File: src/rtl/hazard_pkg.sv
// rtl/hazard_pkg.sv - shared encodings and helpers for the scoreboard hazard unit
//
// Purpose: id_kind encodings, pending-counter width and the issue-latency helper.
// Ports: none (package).
package hazard_pkg;

    localparam int SB_CW = 3;

    typedef enum logic [1:0] {
        KIND_ALU    = 2'd0,
        KIND_LOAD   = 2'd1,
        KIND_MULDIV = 2'd2,
        KIND_OTHER  = 2'd3
    } kind_e;

    // Value loaded into a pending counter on issue: issue latency minus one.
    // ALU and "other" results forward next cycle, so they leave the counter at 0.
    function automatic logic [SB_CW-1:0] issue_cnt(input kind_e kind,
                                                  input int    load_lat,
                                                  input int    md_lat);
        logic [SB_CW-1:0] v;
        case (kind)
            KIND_LOAD:   v = SB_CW'(load_lat - 1);
            KIND_MULDIV: v = SB_CW'(md_lat - 1);
            default:     v = '0;
        endcase
        return v;
    endfunction

endpackage

File: src/rtl/sb_counter.sv
// rtl/sb_counter.sv - one per-register pending-result counter
//
// Purpose: holds cycles remaining until a register's in-flight result is
//          forwardable; load wins over the free-running decrement.
// Ports:
//   clk, rst_n    : clock, asynchronous active-low reset
//   i_load        : load i_load_val this edge
//   i_load_val    : value to load (issue latency minus one)
//   o_cnt         : current count, 0 means the register is ready
module sb_counter
    import hazard_pkg::*;
(
    input  logic             clk,
    input  logic             rst_n,
    input  logic             i_load,
    input  logic [SB_CW-1:0] i_load_val,
    output logic [SB_CW-1:0] o_cnt
);

    logic [SB_CW-1:0] r_cnt;

    always_ff @(posedge clk or negedge rst_n) begin
        if (!rst_n) begin
            r_cnt <= '0;
        end else if (i_load) begin
            r_cnt <= i_load_val;
        end else if (r_cnt != '0) begin
            r_cnt <= r_cnt - 1'b1;
        end
    end

    assign o_cnt = r_cnt;

endmodule

File: src/rtl/scoreboard_hazard_unit.sv
// rtl/scoreboard_hazard_unit.sv - register scoreboard with stall/flush/issue control
//
// Purpose: tracks pending results per architectural register, detects data,
//          branch-in-ID and mul/div structural hazards for the instruction in
//          ID, and produces stall / flush / issue plus a stall-cycle counter.
// Ports:
//   clk, rst_n                      : clock, asynchronous active-low reset
//   id_valid                        : valid instruction in IF/ID
//   id_rs1, id_rs2, id_use_rs1/2    : source registers and read enables
//   id_rd, id_reg_write             : destination and write enable
//   id_kind                         : 0 ALU, 1 LOAD, 2 MULDIV, 3 other
//   id_is_branch                    : conditional branch in ID
//   ex_redirect                     : taken branch/jump resolved this cycle
//   stall                           : hold PC/IF-ID, bubble into ID/EX
//   flush_if_id, flush_id_ex        : squash the respective pipeline registers
//   issue                           : ID instruction advances this cycle
//   stall_count                     : saturating count of stall cycles
module scoreboard_hazard_unit
    import hazard_pkg::*;
#(
    parameter int NREG     = 32,
    parameter int RW       = 5,
    parameter int LOAD_LAT = 2,
    parameter int MD_LAT   = 4,
    parameter int BR_IN_ID = 1
) (
    input  logic          clk,
    input  logic          rst_n,
    input  logic          id_valid,
    input  logic [RW-1:0] id_rs1,
    input  logic [RW-1:0] id_rs2,
    input  logic          id_use_rs1,
    input  logic          id_use_rs2,
    input  logic [RW-1:0] id_rd,
    input  logic          id_reg_write,
    input  logic [1:0]    id_kind,
    input  logic          id_is_branch,
    input  logic          ex_redirect,
    output logic          stall,
    output logic          flush_if_id,
    output logic          flush_id_ex,
    output logic          issue,
    output logic [31:0]   stall_count
);

    kind_e            w_kind;
    logic [SB_CW-1:0] w_cnt [NREG];
    logic [SB_CW-1:0] w_load_val;
    logic             w_rs1_pending;
    logic             w_rs2_pending;
    logic             w_br_hazard;
    logic             w_data_hazard;
    logic             w_struct_hazard;
    logic             w_stall;
    logic             w_issue;
    logic             w_wr_en;

    logic [SB_CW-1:0] r_md_busy;
    logic [RW-1:0]    r_ex_rd;
    logic             r_ex_wr;
    logic [31:0]      r_stall_count;

    assign w_kind     = kind_e'(id_kind);
    assign w_load_val = issue_cnt(w_kind, LOAD_LAT, MD_LAT);

    // Scoreboard update only for an instruction that actually issues; a
    // squashed or stalled instruction leaves the counters to decrement.
    assign w_wr_en = w_issue && id_reg_write;

    // x0 is hardwired zero and never becomes pending.
    assign w_cnt[0] = '0;

    for (genvar r = 1; r < NREG; r++) begin : g_cnt
        sb_counter u_cnt (
            .clk        (clk),
            .rst_n      (rst_n),
            .i_load     (w_wr_en && (id_rd == RW'(r))),
            .i_load_val (w_load_val),
            .o_cnt      (w_cnt[r])
        );
    end

    // Hazard checks read the counters before this instruction's own update,
    // so an instruction that reads and writes the same register sees the
    // older producer.
    assign w_rs1_pending = id_use_rs1 && (id_rs1 != '0) && (w_cnt[id_rs1] != '0);
    assign w_rs2_pending = id_use_rs2 && (id_rs2 != '0) && (w_cnt[id_rs2] != '0);

    // Branches compare in ID, so even a single-cycle ALU result still in EX
    // is too late to forward into the comparator.
    assign w_br_hazard = (BR_IN_ID != 0) && id_is_branch && r_ex_wr && (r_ex_rd != '0)
                      && ((id_use_rs1 && (id_rs1 == r_ex_rd)) ||
                          (id_use_rs2 && (id_rs2 == r_ex_rd)));

    assign w_data_hazard   = w_rs1_pending || w_rs2_pending || w_br_hazard;
    assign w_struct_hazard = (w_kind == KIND_MULDIV) && (r_md_busy != '0);

    // Reset gates every control output so nothing advances while held.
    assign w_stall = rst_n && id_valid && !ex_redirect && (w_data_hazard || w_struct_hazard);
    assign w_issue = rst_n && id_valid && !w_stall && !ex_redirect;

    assign stall       = w_stall;
    assign issue       = w_issue;
    assign flush_if_id = rst_n && ex_redirect;
    assign flush_id_ex = rst_n && ex_redirect;
    assign stall_count = r_stall_count;

    // Non-pipelined mul/div unit occupancy.
    always_ff @(posedge clk or negedge rst_n) begin
        if (!rst_n) begin
            r_md_busy <= '0;
        end else if (w_issue && (w_kind == KIND_MULDIV)) begin
            r_md_busy <= SB_CW'(MD_LAT - 1);
        end else if (r_md_busy != '0) begin
            r_md_busy <= r_md_busy - 1'b1;
        end
    end

    // Destination of the instruction now in EX; ex_wr drops on any bubble.
    always_ff @(posedge clk or negedge rst_n) begin
        if (!rst_n) begin
            r_ex_rd <= '0;
            r_ex_wr <= 1'b0;
        end else begin
            if (w_issue) begin
                r_ex_rd <= id_rd;
            end
            r_ex_wr <= w_issue && id_reg_write;
        end
    end

    always_ff @(posedge clk or negedge rst_n) begin
        if (!rst_n) begin
            r_stall_count <= '0;
        end else if (w_stall && (r_stall_count != 32'hFFFF_FFFF)) begin
            r_stall_count <= r_stall_count + 32'd1;
        end
    end

endmodule

File: config.mk
export PLATFORM = asap7
export DESIGN_NAME = scoreboard_hazard_unit
export DESIGN_NICKNAME = d
export VERILOG_FILES = /design/src/rtl/hazard_pkg.sv /design/src/rtl/sb_counter.sv /design/src/rtl/scoreboard_hazard_unit.sv
export SDC_FILE = /design/constraint.sdc
export NUM_CORES = 1
export LEC_CHECK = 0
export BUFFER_PORTS_ARGS = -buffer_cell BUFx2_ASAP7_75t_R
export CORE_UTILIZATION = 45
export CORNER = WC
export CTS_CLUSTER_DIAMETER = 50
export DETAILED_ROUTE_END_ITERATION = 10
export GPL_TIMING_DRIVEN = 1
export PLACE_DENSITY_LB_ADDON = 0.25
export RECOVER_POWER = 50
export SLEW_MARGIN = 20
export SYNTH_ARGS = -nofsm -noshare
export SYNTH_HDL_FRONTEND = slang
export SYNTH_SLANG_ARGS = --single-unit
File: constraint.sdc
# times in ps, capacitances in fF
create_clock -name clk -period 780 [get_ports clk]
set_input_delay 156 -clock clk [delete_from_list [all_inputs] [get_ports clk]]
set_output_delay 156 -clock clk [all_outputs]
set_load 5 [all_outputs]
==> insert_results.sql, run 1 <==
INSERT INTO impl_metrics (metric_group, metric, value, unit) VALUES
('logic_synthesis', 'avgSynthCellArea', '0.140', 'um^2'),
('worst_hold_path', 'min_path_type', 'in2async', ''),
('worst_setup_path', 'timing.critical_path.cells', 'AND4x1 > AO211x2 > AND4x1 > OA31x2 > AOI221x1 > OR3x1 > INVx1 > BUFx2', ''),
('sta', 'finalSetupViolations', '0', ''),
('global_routing', 'grt_start_max_net_pins', '52', ''),
('detailed_routing', 'avgRoutedWirePerCell', '2.17', 'um'),
('detailed_routing', 'drt_pre_antenna_iters', '5', ''),
('clock_network', 'cts_hold_buffers', '0', ''),
('logic_synthesis', 'synth_warn', '1', ''),
('sta', 'period_share', '97.4', '%'),
('power_and_ir_drop', 'swShare', '37.1', '%'),
('cells_and_area', 'layout_area_growth_over_synthesis', '16.2', '%'),
('logic_synthesis', 'postSynthRegisterBits', '134', ''),
('sta', 'fin_worst_skew', '9.33', 'ps'),
('power_and_ir_drop', 'report.power.total', '0.424', 'mW'),
('worst_setup_path', 'timing.critical_path.max_delay_family', 'simple AND/OR/NAND/NOR gates', ''),
('place', 'place_worst_setup_slack', '25.7', 'ps'),
('power_and_ir_drop', 'power-per-cell-area', '2970', 'nW/um^2'),
('worst_setup_path', 'critical-path-slowest-cell', 'DFFASRHQNx1_ASAP7_75t_R', ''),
('worst_setup_path', 'reg2reg_to', 'stall_count[26]$_DFFE_PN0P_', ''),
('place', 'routabilityCongestion', '0.587', ''),
('power_and_ir_drop', 'p_sw', '0.158', 'mW'),
('power_and_ir_drop', 'internal_power', '0.265', 'mW'),
('cells_and_area', 'nNetsFinal', '1118', ''),
('worst_setup_path', 'worst_ep_required', '624', 'ps'),
('logic_synthesis', 'synthTopCellsByCount', 'DFFASRHQNx1_ASAP7_75t_R, INVx1_ASAP7_75t_R, OR3x1_ASAP7_75t_R', ''),
('global_routing', 'global_route.overflow_total', '0', ''),
('worst_setup_path', 'critical-path-max-stage-delay', '115', 'ps'),
('detailed_routing', 'detail_route.drc_violations', '0', ''),
('clock_network', 'cts_buffers', '17', ''),
('logic_synthesis', 'synth.cell_area', '123', 'um^2'),
('clock_network', 'clock_tree.htree_level_count', '4', ''),
('sta', 'final.hold.worst_slack', '73.3', 'ps'),
('floorplanning', 'fp.dieW', '18.5', 'um'),
('cells_and_area', 'antenna-diode-count', '0', ''),
('detailed_routing', 'dr.first_iter.drc_count', '239', ''),
('global_routing', 'grt_first_pass_wirelength', '4080', 'um'),
('power_and_ir_drop', 'vdd.ir_drop.worst', '1.61', 'mV'),
('detailed_routing', 'drt-total-wl', '2660', 'um'),
('sta', 'period_minus_slack', '760', 'ps'),
('worst_setup_path', 'cp-start-kind', 'flop', ''),
('worst_setup_path', 'critical_path.n_buffers_inverters', '2', ''),
('detailed_routing', 'routed-via-count', '9069', ''),
('sta', 'final-hold-violation-count', '0', ''),
('logic_synthesis', 'yosys.cell_types.count', '38', ''),
('cells_and_area', 'postLayoutCoreUtil', '53.6', '%'),
('run', 'total_of_max_cap_violations', '0', ''),
('clock_network', 'clock_sinks', '134', ''),
('logic_synthesis', 'yosys.area.top_type_share', '41.3', '%'),
('floorplanning', 'start_util', '46.1', '%'),
('clock_network', 'clk_path_buf_depth', '2', ''),
('clock_network', 'insertion_delay', '126', 'ps'),
('sta', 'timing.fmax', '1320', 'MHz'),
('floorplanning', 'floorplan.rows', '60', ''),
('clock_network', 'tritoncts', 'done', ''),
('logic_synthesis', 'netlist.top_cell.by_area', 'DFFASRHQNx1_ASAP7_75t_R', ''),
('worst_setup_path', 'cp_max_fo', '6', ''),
('global_routing', 'groute.usage.overall', '9.32', '%'),
('global_routing', 'vias_in_the_first_global_route', '7869', ''),
('power_and_ir_drop', 'power.clock.fraction', '37.0', '%'),
('sta', 'slew_headroom', '14.2', '%'),
('detailed_routing', 'viasPerCell', '7.40', ''),
('worst_setup_path', 'crit_path_end_kind', 'output port', ''),
('power_and_ir_drop', 'leakage', '1530', 'nW'),
('worst_setup_path', 'regToRegSetupSlack', '114', 'ps'),
('floorplanning', 'io_pins', '61', ''),
('place', 'dp.final_hpwl', '1950', 'um'),
('sta', 'setup_repair_after_global_routing_missed_its_margin', 'false', ''),
('floorplanning', 'die_y', '18.5', 'um'),
('logic_synthesis', 'async_reset_ff_share', '100', '%'),
('run_status', 'run_status', 'finished, final reports clean', '');
## cell type report
cell class                      count  area share (%)
Tap cell                          120            2.45
Clock buffer                       18            2.50
Tie cell                          134            4.10
Clock inverter                     14            1.57
Timing Repair Buffer              104            5.60
Sequential cell                   134            35.5
Multi-Input combinational cell    589            44.8
Inverter                          113            3.48
## state kept, by name (all words and copies together), names as in the netlist
name / count
stall_count: 32
r_ex_wr: 1
r_md_busy: 3
r_ex_rd: 5
g_cnt.u_cnt.o_cnt: 93
## what timing repair did
item,in CTS,in global routing
setup buffers,3,19
setup endpoints to repair,2,2
cloned,0,0
gates resized for setup,0,4
pin swaps,1,2
## metrics by stage
| step | cells | area (um^2) |
|---|---|---|
| final | 1226 | 143 |
| after CTS | 1207 | 142 |
| after detailed placement | 1172 | 136 |
| after global routing | 1226 | 143 |
| after global placement | 1172 | 136 |
| after floorplan | 1009 | 129 |
## logic make-up after synthesis
family                 Yosys count  share of synthesized area, %
AO/OA/AOI/OAI                  217                          20.9
AND/OR/NAND/NOR                326                          24.9
flip-flops                     134                          41.3
other                            1                        0.0355
buffers and inverters          152                          6.71
XOR/XNOR                        46                          6.18
## power groups by stage
stage | clock [mW] | combinational [mW] | sequential [mW]
3_5_place_dp | 0 | 0.125 | 0.141
5_1_grt | 0.164 | 0.135 | 0.140
4_1_cts | 0.158 | 0.125 | 0.139
3_3_place_gp | 0 | 0.124 | 0.141
2_1_floorplan | 0 | 0.106 | 0.138
6_report | 0.157 | 0.129 | 0.138
## worst max path at each step
stage | start | to | cells past startpoint | slack (ps)
2_1_floorplan | id_rs2[1] | issue | 10 | 9
3_3_place_gp | id_rs2[0] | stall | 10 | 29
3_5_place_dp | id_rs2[0] | stall | 10 | 26
4_1_cts | g_cnt[29].u_cnt.o_cnt[2]$_DFFE_PN0P_ | stall | 8 | 2
5_1_grt | g_cnt[19].u_cnt.o_cnt[0]$_DFFE_PN0P_ | stall | 8 | 0.3
6_report | g_cnt[7].u_cnt.o_cnt[1]$_DFFE_PN0P_ | issue | 8 | 20
## per-layer routing
layer  share of wire (%)  vias up  routed length, um  track usage [%]
M1                     -     3364                  -                -
M2                    39     5080               1040             23.6
M3                    48      568               1280             17.8
M4                    11       57                285             2.39
M5                   2.0        0                 53             2.07
M6                     0        0                  0                0
M7                     0        -                  0                0
## placed cells by master (no fill, tap or decap), types with 16 or more instances in the layout
master / count
BUFx10_ASAP7_75t_R: 17
OR5x1_ASAP7_75t_R: 17
AND2x2_ASAP7_75t_R: 17
INVx1_ASAP7_75t_R: 111
NOR2x1_ASAP7_75t_R: 35
TIEHIx1_ASAP7_75t_R: 134
NAND2x1_ASAP7_75t_R: 39
OR2x2_ASAP7_75t_R: 18
OAI21x1_ASAP7_75t_R: 30
AO21x1_ASAP7_75t_R: 49
DFFASRHQNx1_ASAP7_75t_R: 134
AND3x1_ASAP7_75t_R: 51
AOI211x1_ASAP7_75t_R: 26
OR4x1_ASAP7_75t_R: 34
OR3x1_ASAP7_75t_R: 68
OA21x2_ASAP7_75t_R: 57
AOI21x1_ASAP7_75t_R: 24
BUFx2_ASAP7_75t_R: 93
AND4x1_ASAP7_75t_R: 34
XNOR2x1_ASAP7_75t_R: 16
(Power assumes the default switching activity.)
==> run 2, diff against run 1 <==
- PLACE_DENSITY_LB_ADDON: 0.25 -> 0.05
- SYNTH_HIERARCHICAL: unset -> 1
- SYNTH_MINIMUM_KEEP_SIZE: unset -> 0
==> run 2 against run 1 <==
The run now ends with setup timing unresolved. Via count up 6.6%. Clock skew decreased by 0.34 ps. Cell area increased by 5.5%. Flip-flop and latch count did not move. Die area grew 1.2%. Largest cell class unchanged. Critical path depth rose by 2. First-iteration DRC count increased by 5.4%. Count of clock-buffer cells in the layout is 9 higher.
==> insert_results.sql, run 2 <==
INSERT INTO impl_metrics (metric_group, metric, value, unit) VALUES
('worst_setup_path', 'worst_ep_required', '624', 'ps'),
('sta', 'timing.fmax', '1240', 'MHz'),
('logic_synthesis', 'postSynthRegisterBits', '134', ''),
('cells_and_area', 'finalInstanceArea', '151', 'um^2'),
('clock_network', 'tritoncts', 'done', ''),
('sta', 'finalSetupViolations', '6', ''),
('worst_hold_path', 'min_path_type', 'in2async', ''),
('power_and_ir_drop', 'vdd.ir_drop.worst', '2.25', 'mV'),
('place', 'routabilityCongestion', '0.627', ''),
('detailed_routing', 'm2_wire_length', '1190', 'um'),
('global_routing', 'global_route.overflow_total', '0', ''),
('detailed_routing', 'route.antenna.remaining_nets', '0', ''),
('place', 'dp.cells', '1322', ''),
('floorplanning', 'design.core.area', '273', 'um^2'),
('clock_network', 'cts_root_buf', 'BUFx4_ASAP7_75t_R', ''),
('cells_and_area', 'layout_commonest_cell', 'BUFx2_ASAP7_75t_R', ''),
('sta', 'final-hold-violation-count', '0', ''),
('global_routing', 'vias_in_the_first_global_route', '8478', ''),
('worst_setup_path', 'reg2reg_to', 'g_cnt[2].u_cnt/o_cnt[0]$_DFFE_PN0P_', ''),
('worst_setup_path', 'crit_path_end_kind', 'output port', ''),
('logic_synthesis', 'yosys.cell_types.count', '38', ''),
('run_status', 'violations', 'setup timing', ''),
('run', 'total_of_max_cap_violations', '0', ''),
('logic_synthesis', 'sequential_element_share_of_the_synthesized_area', '40.7', '%'),
('detailed_routing', 'm4_wirelength', '234', 'um'),
('floorplanning', 'floorplan.rows', '61', ''),
('logic_synthesis', 'async_reset_ff_share', '100', '%'),
('clock_network', 'clk_transition_reported_paths', '24', 'ps'),
('detailed_routing', 'dr.max_layer_used', 'M5', ''),
('cells_and_area', 'antenna-diode-count', '0', ''),
('place', 'dp.final_hpwl', '2100', 'um'),
('global_routing', 'grt_start_max_net_pins', '78', ''),
('sta', 'setup_repair_after_global_routing_missed_its_margin', 'true', ''),
('cells_and_area', 'layout.cells.most_common_list', 'BUFx2_ASAP7_75t_R, DFFASRHQNx1_ASAP7_75t_R, TIEHIx1_ASAP7_75t_R', ''),
('floorplanning', 'fp.dieW', '18.6', 'um'),
('sta', 'timing.final.ws_setup', '-28.4', 'ps'),
('cells_and_area', 'area.sequential', '50.8', 'um^2'),
('cells_and_area', 'drive_gt1_share', '44.2', '%'),
('detailed_routing', 'routed-wl-m3', '1370', 'um'),
('logic_synthesis', 'synthTopCellsByCount', 'DFFASRHQNx1_ASAP7_75t_R, AND3x1_ASAP7_75t_R, INVx1_ASAP7_75t_R', ''),
('sta', 'fin_worst_skew', '9.00', 'ps'),
('sta', 'period_share', '104', '%'),
('place', 'port-buffer-count', '60', ''),
('detailed_routing', 'detail_route.drc_violations', '0', ''),
('floorplanning', 'start_util', '45.7', '%'),
('detailed_routing', 'drt_pre_antenna_iters', '4', ''),
('worst_setup_path', 'regToRegSetupSlack', '-8', 'ps'),
('cells_and_area', 'largest_register_ff_count', '93', ''),
('power_and_ir_drop', 'report.power.total', '0.462', 'mW'),
('logic_synthesis', 'synth_warn', '63', ''),
('worst_setup_path', 'cp_max_fo', '2', ''),
('sta', 'slew_headroom', '20.4', '%'),
('worst_setup_path', 'class_of_the_most_critical_setup_path', 'reg2out', ''),
('detailed_routing', 'drt-total-wl', '2850', 'um'),
('sta', 'max_slew.worst_pin.slew', '255', 'ps'),
('logic_synthesis', 'yosys.area.top_type_share', '40.7', '%'),
('detailed_routing', 'dr.first_iter.drc_count', '252', ''),
('power_and_ir_drop', 'power-per-cell-area', '3060', 'nW/um^2'),
('detailed_routing', 'viasPerCell', '7.09', ''),
('clock_network', 'clk_path_buf_depth', '2', ''),
('cells_and_area', 'area_occupied_by_multi_input_gates', '60.1', 'um^2'),
('worst_setup_path', 'arrival', '652', 'ps'),
('worst_setup_path', 'cp-start-kind', 'flop', ''),
('place', 'detailed_place.area', '144', 'um^2'),
('sta', 'final.setup.tns', '-74.2', 'ps'),
('floorplanning', 'fp.dieArea', '348', 'um^2'),
('run_status', 'run_status', 'finished, violations left', ''),
('sta', 'period_minus_slack', '808', 'ps'),
('cells_and_area', 'final_cells', '1364', ''),
('floorplanning', 'io_pins', '61', ''),
('logic_synthesis', 'post_synth_main_area_contributors', 'DFFASRHQNx1_ASAP7_75t_R, AND3x1_ASAP7_75t_R, OA211x2_ASAP7_75t_R', ''),
('detailed_routing', 'routed-via-count', '9664', ''),
('worst_setup_path', 'reg2reg_from', 'g_cnt[16].u_cnt/o_cnt[2]$_DFFE_PN0P_', ''),
('global_routing', 'groute.usage.overall', '10.0', '%'),
('global_routing', 'grt_first_pass_wirelength', '4380', 'um'),
('cells_and_area', 'num-fill-cells', '1539', ''),
('floorplanning', 'die_y', '18.6', 'um'),
('logic_synthesis', 'netlist_instances', '940', ''),
('detailed_routing', 'avgRoutedWirePerCell', '2.09', 'um'),
('clock_network', 'clock_tree.htree_level_count', '4', ''),
('logic_synthesis', 'avgSynthCellArea', '0.133', 'um^2'),
('logic_synthesis', 'synth_most_common_cell', 'DFFASRHQNx1_ASAP7_75t_R', ''),
('power_and_ir_drop', 'leakage', '1910', 'nW'),
('cells_and_area', 'nNetsFinal', '1254', ''),
('worst_setup_path', 'reg2regPathDepth', '16', ''),
('clock_network', 'cts_buffers', '17', ''),
('place', 'place_worst_setup_slack', '-11.2', 'ps'),
('logic_synthesis', 'synthFlopType', 'DFFASRHQNx1_ASAP7_75t_R', ''),
('cells_and_area', 'layout_area_growth_over_synthesis', '20.9', '%'),
('logic_synthesis', 'synth.cell_area', '125', 'um^2'),
('clock_network', 'insertion_delay', '125', 'ps'),
('sta', 'final-max-slew-violation-count', '0', ''),
('logic_synthesis', 'netlist.top_cell.by_area', 'DFFASRHQNx1_ASAP7_75t_R', ''),
('clock_network', 'clock_sinks', '134', ''),
('clock_network', 'cts_hold_buffers', '0', '');
run 2: changes by cell type in the layout (fill, tap and decap cells not counted), sizes merged, moves of 25 or more:
cell    previous run  this run
OA211             14        76
NAND2             39        13
OA22               0        33
AND3              55       105
OA21              57        12
BUF              122       191
AO21              49       103
OR3               68        43
TIELO              0        31
AOI211            26         0
INV              123       194
run 2: how the worst max path moves through the flow:
stage                     depth (start not counted)                                 start                             endpoint  slack, ps
final                                            10  g_cnt[16].u_cnt/o_cnt[2]$_DFFE_PN0P_                                stall        -28
after global routing                             10  g_cnt[16].u_cnt/o_cnt[2]$_DFFE_PN0P_                                stall        -48
after CTS                                        10  g_cnt[16].u_cnt/o_cnt[2]$_DFFE_PN0P_                                stall        -35
after detailed placement                         13                             id_rs1[0]  g_cnt[2].u_cnt/o_cnt[0]$_DFFE_PN0P_        -11
after global placement                           10                             id_rs1[0]                                issue        -14
after floorplan                                  14                             id_rs1[0]  g_cnt[4].u_cnt/o_cnt[0]$_DFFE_PN0P_         10
run 2: timing repair:
action / CTS / global route
setup buffers: 5 / 4
pin swaps: 1 / 0
hold endpoints to repair: 0 / 0
setup endpoints to repair: 2 / 2
gates cloned: 0 / 0
gates resized for setup: 11 / 32
run 2: final cells by class:
type | instances | share of cell area (%)
sequential | 134 | 33.7
tie | 165 | 4.79
tap | 122 | 2.36
timing repair buffer | 164 | 8.78
clock buffer | 27 | 3.20
clock inverter | 5 | 0.261
inverter | 189 | 7.06
multi-input combinational | 558 | 39.9
run 2: power by group:
group / internal, mW / switching, mW / leakage (nW) / total [mW]
Clock: 0.100 / 0.0634 / 103 / 0.164
Combinational: 0.0595 / 0.0812 / 1530 / 0.142
Sequential: 0.133 / 0.0230 / 278 / 0.156
run 2: routing by layer:
layer	GRT usage, %	vias to the layer above
M1	-	3621
M2	25.1	5470
M3	19.7	515
M4	2.46	58
M5	1.87	0
M7	0	-
M6	0	0
run 2: metrics by stage:
step / hold WS [ps] / util (%)
after floorplan: 86.3 / -
final: 33.3 / 55.2
after CTS: 32.0 / 54.8
after global routing: 27.7 / 55.2
after global placement: 90.5 / 52.6
after detailed placement: 90.9 / 52.6
run 2: logic make-up after synthesis:
logic type / Yosys count / synth area share [%]
other: 33 / 1.16
AND/OR/NAND/NOR: 271 / 20.0
AO/OA/AOI/OAI: 245 / 22.0
flip-flops: 134 / 40.7
XOR/XNOR: 42 / 5.69
buffers and inverters: 215 / 10.4
run 2: critical path: stages (launching register included):
cell and delay [ps]:
DFFASRHQNx1_ASAP7_75t_R 99, INVx4_ASAP7_75t_R 16, OR3x1_ASAP7_75t_R 45, OA211x2_ASAP7_75t_R 55, OR5x1_ASAP7_75t_R 66, OA22x2_ASAP7_75t_R 45, AO32x1_ASAP7_75t_R 46, AO221x2_ASAP7_75t_R 64
BUFx6f_ASAP7_75t_R 32, AND2x4_ASAP7_75t_R 28, BUFx6f_ASAP7_75t_R 29
==> run 3, diff against run 2 <==
- CTS_BUF_LIST: unset -> BUFx4_ASAP7_75t_R BUFx8_ASAP7_75t_R BUFx16f_ASAP7_75t_R
==> run 3 against run 2 <==
The run still ends with setup timing unresolved. Utilization rose by 0.78 points. Cell area rose by 1.4%. First-iteration DRC count rose by 0.40%. Flip-flop and latch count did not move. Worst hold slack got worse by 8.4 ps. Critical path depth did not move. Sequential share of layout area fell by 0.47 points. Register-to-register slack got worse by 6 ps. Global-route usage rose by 0.057 points. Via count fell by 0.64%. Power rose by 9.4%. Final cell count barely moved. Critical path type unchanged. Largest power group unchanged. Highest routed layer unchanged.
==> insert_results.sql, run 3 (synthesized netlist as in run 2, its figures left out) <==
INSERT INTO impl_metrics (metric_group, metric, value, unit) VALUES
('cells_and_area', 'drive_gt1_share', '44.6', '%'),
('global_routing', 'grt_start_max_net_pins', '78', ''),
('sta', 'finalSetupViolations', '8', ''),
('floorplanning', 'io_pins', '61', ''),
('detailed_routing', 'detail_route.drc_violations', '0', ''),
('sta', 'setup_repair_after_global_routing_missed_its_margin', 'true', ''),
('sta', 'period_minus_slack', '842', 'ps'),
('detailed_routing', 'm4_wirelength', '237', 'um'),
('cells_and_area', 'layout.cells.most_common_list', 'BUFx2_ASAP7_75t_R, DFFASRHQNx1_ASAP7_75t_R, TIEHIx1_ASAP7_75t_R', ''),
('cells_and_area', 'layout_commonest_cell', 'BUFx2_ASAP7_75t_R', ''),
('place', 'port-buffer-count', '60', ''),
('global_routing', 'groute.usage.overall', '10.1', '%'),
('worst_setup_path', 'crit_path_start', 'g_cnt[16].u_cnt/o_cnt[2]$_DFFE_PN0P_', ''),
('sta', 'max_slew.worst_pin.slew', '246', 'ps'),
('sta', 'timing.fmax', '1190', 'MHz'),
('place', 'place_worst_setup_slack', '-11.2', 'ps'),
('floorplanning', 'fp.dieW', '18.6', 'um'),
('clock_network', 'clock_sinks', '134', ''),
('detailed_routing', 'drt-total-wl', '2860', 'um'),
('place', 'dp.final_hpwl', '2100', 'um'),
('power_and_ir_drop', 'power-per-cell-area', '3300', 'nW/um^2'),
('cells_and_area', 'antenna-diode-count', '0', ''),
('detailed_routing', 'route.antenna.remaining_nets', '0', ''),
('cells_and_area', 'largest_register_ff_count', '93', ''),
('detailed_routing', 'routed-via-count', '9602', ''),
('clock_network', 'tritoncts', 'done', ''),
('sta', 'final-max-slew-violation-count', '0', ''),
('floorplanning', 'floorplan.rows', '61', ''),
('clock_network', 'clock_tree.htree_level_count', '4', ''),
('global_routing', 'grt_first_pass_wirelength', '4410', 'um'),
('worst_setup_path', 'arrival', '686', 'ps'),
('place', 'detailed_place.area', '144', 'um^2'),
('worst_setup_path', 'crit_path_end_kind', 'output port', ''),
('worst_setup_path', 'reg2regPathDepth', '16', ''),
('sta', 'final-hold-violation-count', '0', ''),
('clock_network', 'insertion_delay', '159', 'ps'),
('detailed_routing', 'm2_wire_length', '1190', 'um'),
('sta', 'period_share', '108', '%'),
('run_status', 'run_status', 'finished, violations left', ''),
('cells_and_area', 'nNetsFinal', '1255', ''),
('cells_and_area', 'layout_area_growth_over_synthesis', '22.6', '%'),
('clock_network', 'clk_path_buf_depth', '2', ''),
('run_status', 'violations', 'setup timing', ''),
('power_and_ir_drop', 'leakage', '1960', 'nW'),
('worst_setup_path', 'cp_max_fo', '2', ''),
('clock_network', 'cts_buffers', '17', ''),
('floorplanning', 'start_util', '45.7', '%'),
('sta', 'final.setup.tns', '-171', 'ps'),
('detailed_routing', 'viasPerCell', '7.03', ''),
('detailed_routing', 'avgRoutedWirePerCell', '2.09', 'um'),
('worst_hold_path', 'min_path_type', 'in2async', ''),
('worst_setup_path', 'class_of_the_most_critical_setup_path', 'reg2out', ''),
('run', 'total_of_max_cap_violations', '0', ''),
('clock_network', 'cts_root_buf', 'BUFx4_ASAP7_75t_R', ''),
('power_and_ir_drop', 'vdd.ir_drop.worst', '2.70', 'mV'),
('floorplanning', 'die_y', '18.6', 'um'),
('cells_and_area', 'finalInstanceArea', '153', 'um^2'),
('worst_setup_path', 'reg2reg_from', 'g_cnt[16].u_cnt/o_cnt[2]$_DFFE_PN0P_', ''),
('sta', 'fin_worst_skew', '12.5', 'ps'),
('floorplanning', 'fp.dieArea', '348', 'um^2'),
('worst_setup_path', 'worst_ep_required', '624', 'ps'),
('clock_network', 'clk_transition_reported_paths', '22', 'ps'),
('global_routing', 'vias_in_the_first_global_route', '8510', ''),
('global_routing', 'global_route.overflow_total', '0', ''),
('detailed_routing', 'drt_pre_antenna_iters', '4', ''),
('worst_setup_path', 'cp-start-kind', 'flop', ''),
('sta', 'timing.final.ws_setup', '-61.7', 'ps'),
('sta', 'slew_headroom', '23.1', '%'),
('detailed_routing', 'routed-wl-m3', '1380', 'um'),
('sta', 'final.hold.worst_slack', '24.9', 'ps'),
('floorplanning', 'design.core.area', '273', 'um^2'),
('place', 'routabilityCongestion', '0.627', ''),
('detailed_routing', 'dr.first_iter.drc_count', '253', '');
run 3: cell types whose count changed in the layout (fill, tap and decap cells not counted), sizes merged:
cell  previous run  this run
INV            194       198
BUF            191       188
run 3: layout make-up:
class	instances	area [um^2]
inverter	189	10.6
tie	165	7.22
multi-input combinational	558	60.8
clock inverter	9	0.627
tap	122	3.56
clock buffer	23	5.99
fill	1538	120
sequential	134	50.8
timing repair buffer	165	13.3
run 3: metrics by stage:
| step | utilization (%) | cells | total power, mW |
|---|---|---|---|
| after floorplan | - | 1072 | 0.264 |
| after global placement | 52.6 | 1322 | 0.298 |
| after detailed placement | 52.6 | 1322 | 0.298 |
| after CTS | 55.3 | 1360 | 0.508 |
| after global routing | 56.0 | 1365 | 0.522 |
| final | 56.0 | 1365 | 0.505 |
run 3: report_power, final:
group	internal, mW	switching (mW)
Sequential	0.133	0.0230
Clock	0.135	0.0718
Combinational	0.0596	0.0812
run 3: per-layer routing:
metal	vias to the layer above	GRT usage, %	share of wire [%]
M1	3623	-	-
M2	5421	25.3	42
M3	504	19.9	48
M4	54	2.39	8.3
M5	0	1.89	1.7
M6	0	0	0
M7	-	0	0
run 3: what timing repair did:
item	4_1_cts	5_1_grt
setup endpoints to repair	2	2
hold buffers	1	0
pin swaps	1	1
endpoints found under the hold margin	2	0
gates cloned	0	0
resized for setup	11	39
setup buffers	5	4
run 3: critical path, stage by stage, from the launching register on:
cell and delay [ps]:
DFFASRHQNx1_ASAP7_75t_R 98, INVx4_ASAP7_75t_R 16, OR3x1_ASAP7_75t_R 46, OA211x2_ASAP7_75t_R 55, OR5x1_ASAP7_75t_R 66, OA22x2_ASAP7_75t_R 45
AO32x1_ASAP7_75t_R 46, AO221x2_ASAP7_75t_R 64, BUFx6f_ASAP7_75t_R 32, AND2x4_ASAP7_75t_R 28, BUFx6f_ASAP7_75t_R 30
run 3: path summary, 6_finish.rpt:
path	endpoint	slack [ps]
worst max-delay path	stall	-62
worst min-delay path	g_cnt[17].u_cnt/o_cnt[2]$_DFFE_PN0P_	25
worst max register to register	g_cnt[2].u_cnt/o_cnt[0]$_DFFE_PN0P_	-14
worst min register to register	stall_count[3]$_DFFE_PN0P_	91
max in group asynchronous	g_cnt[29].u_cnt/o_cnt[1]$_DFFE_PN0P_	328
min in group clk	r_ex_wr$_DFF_PN0_	41
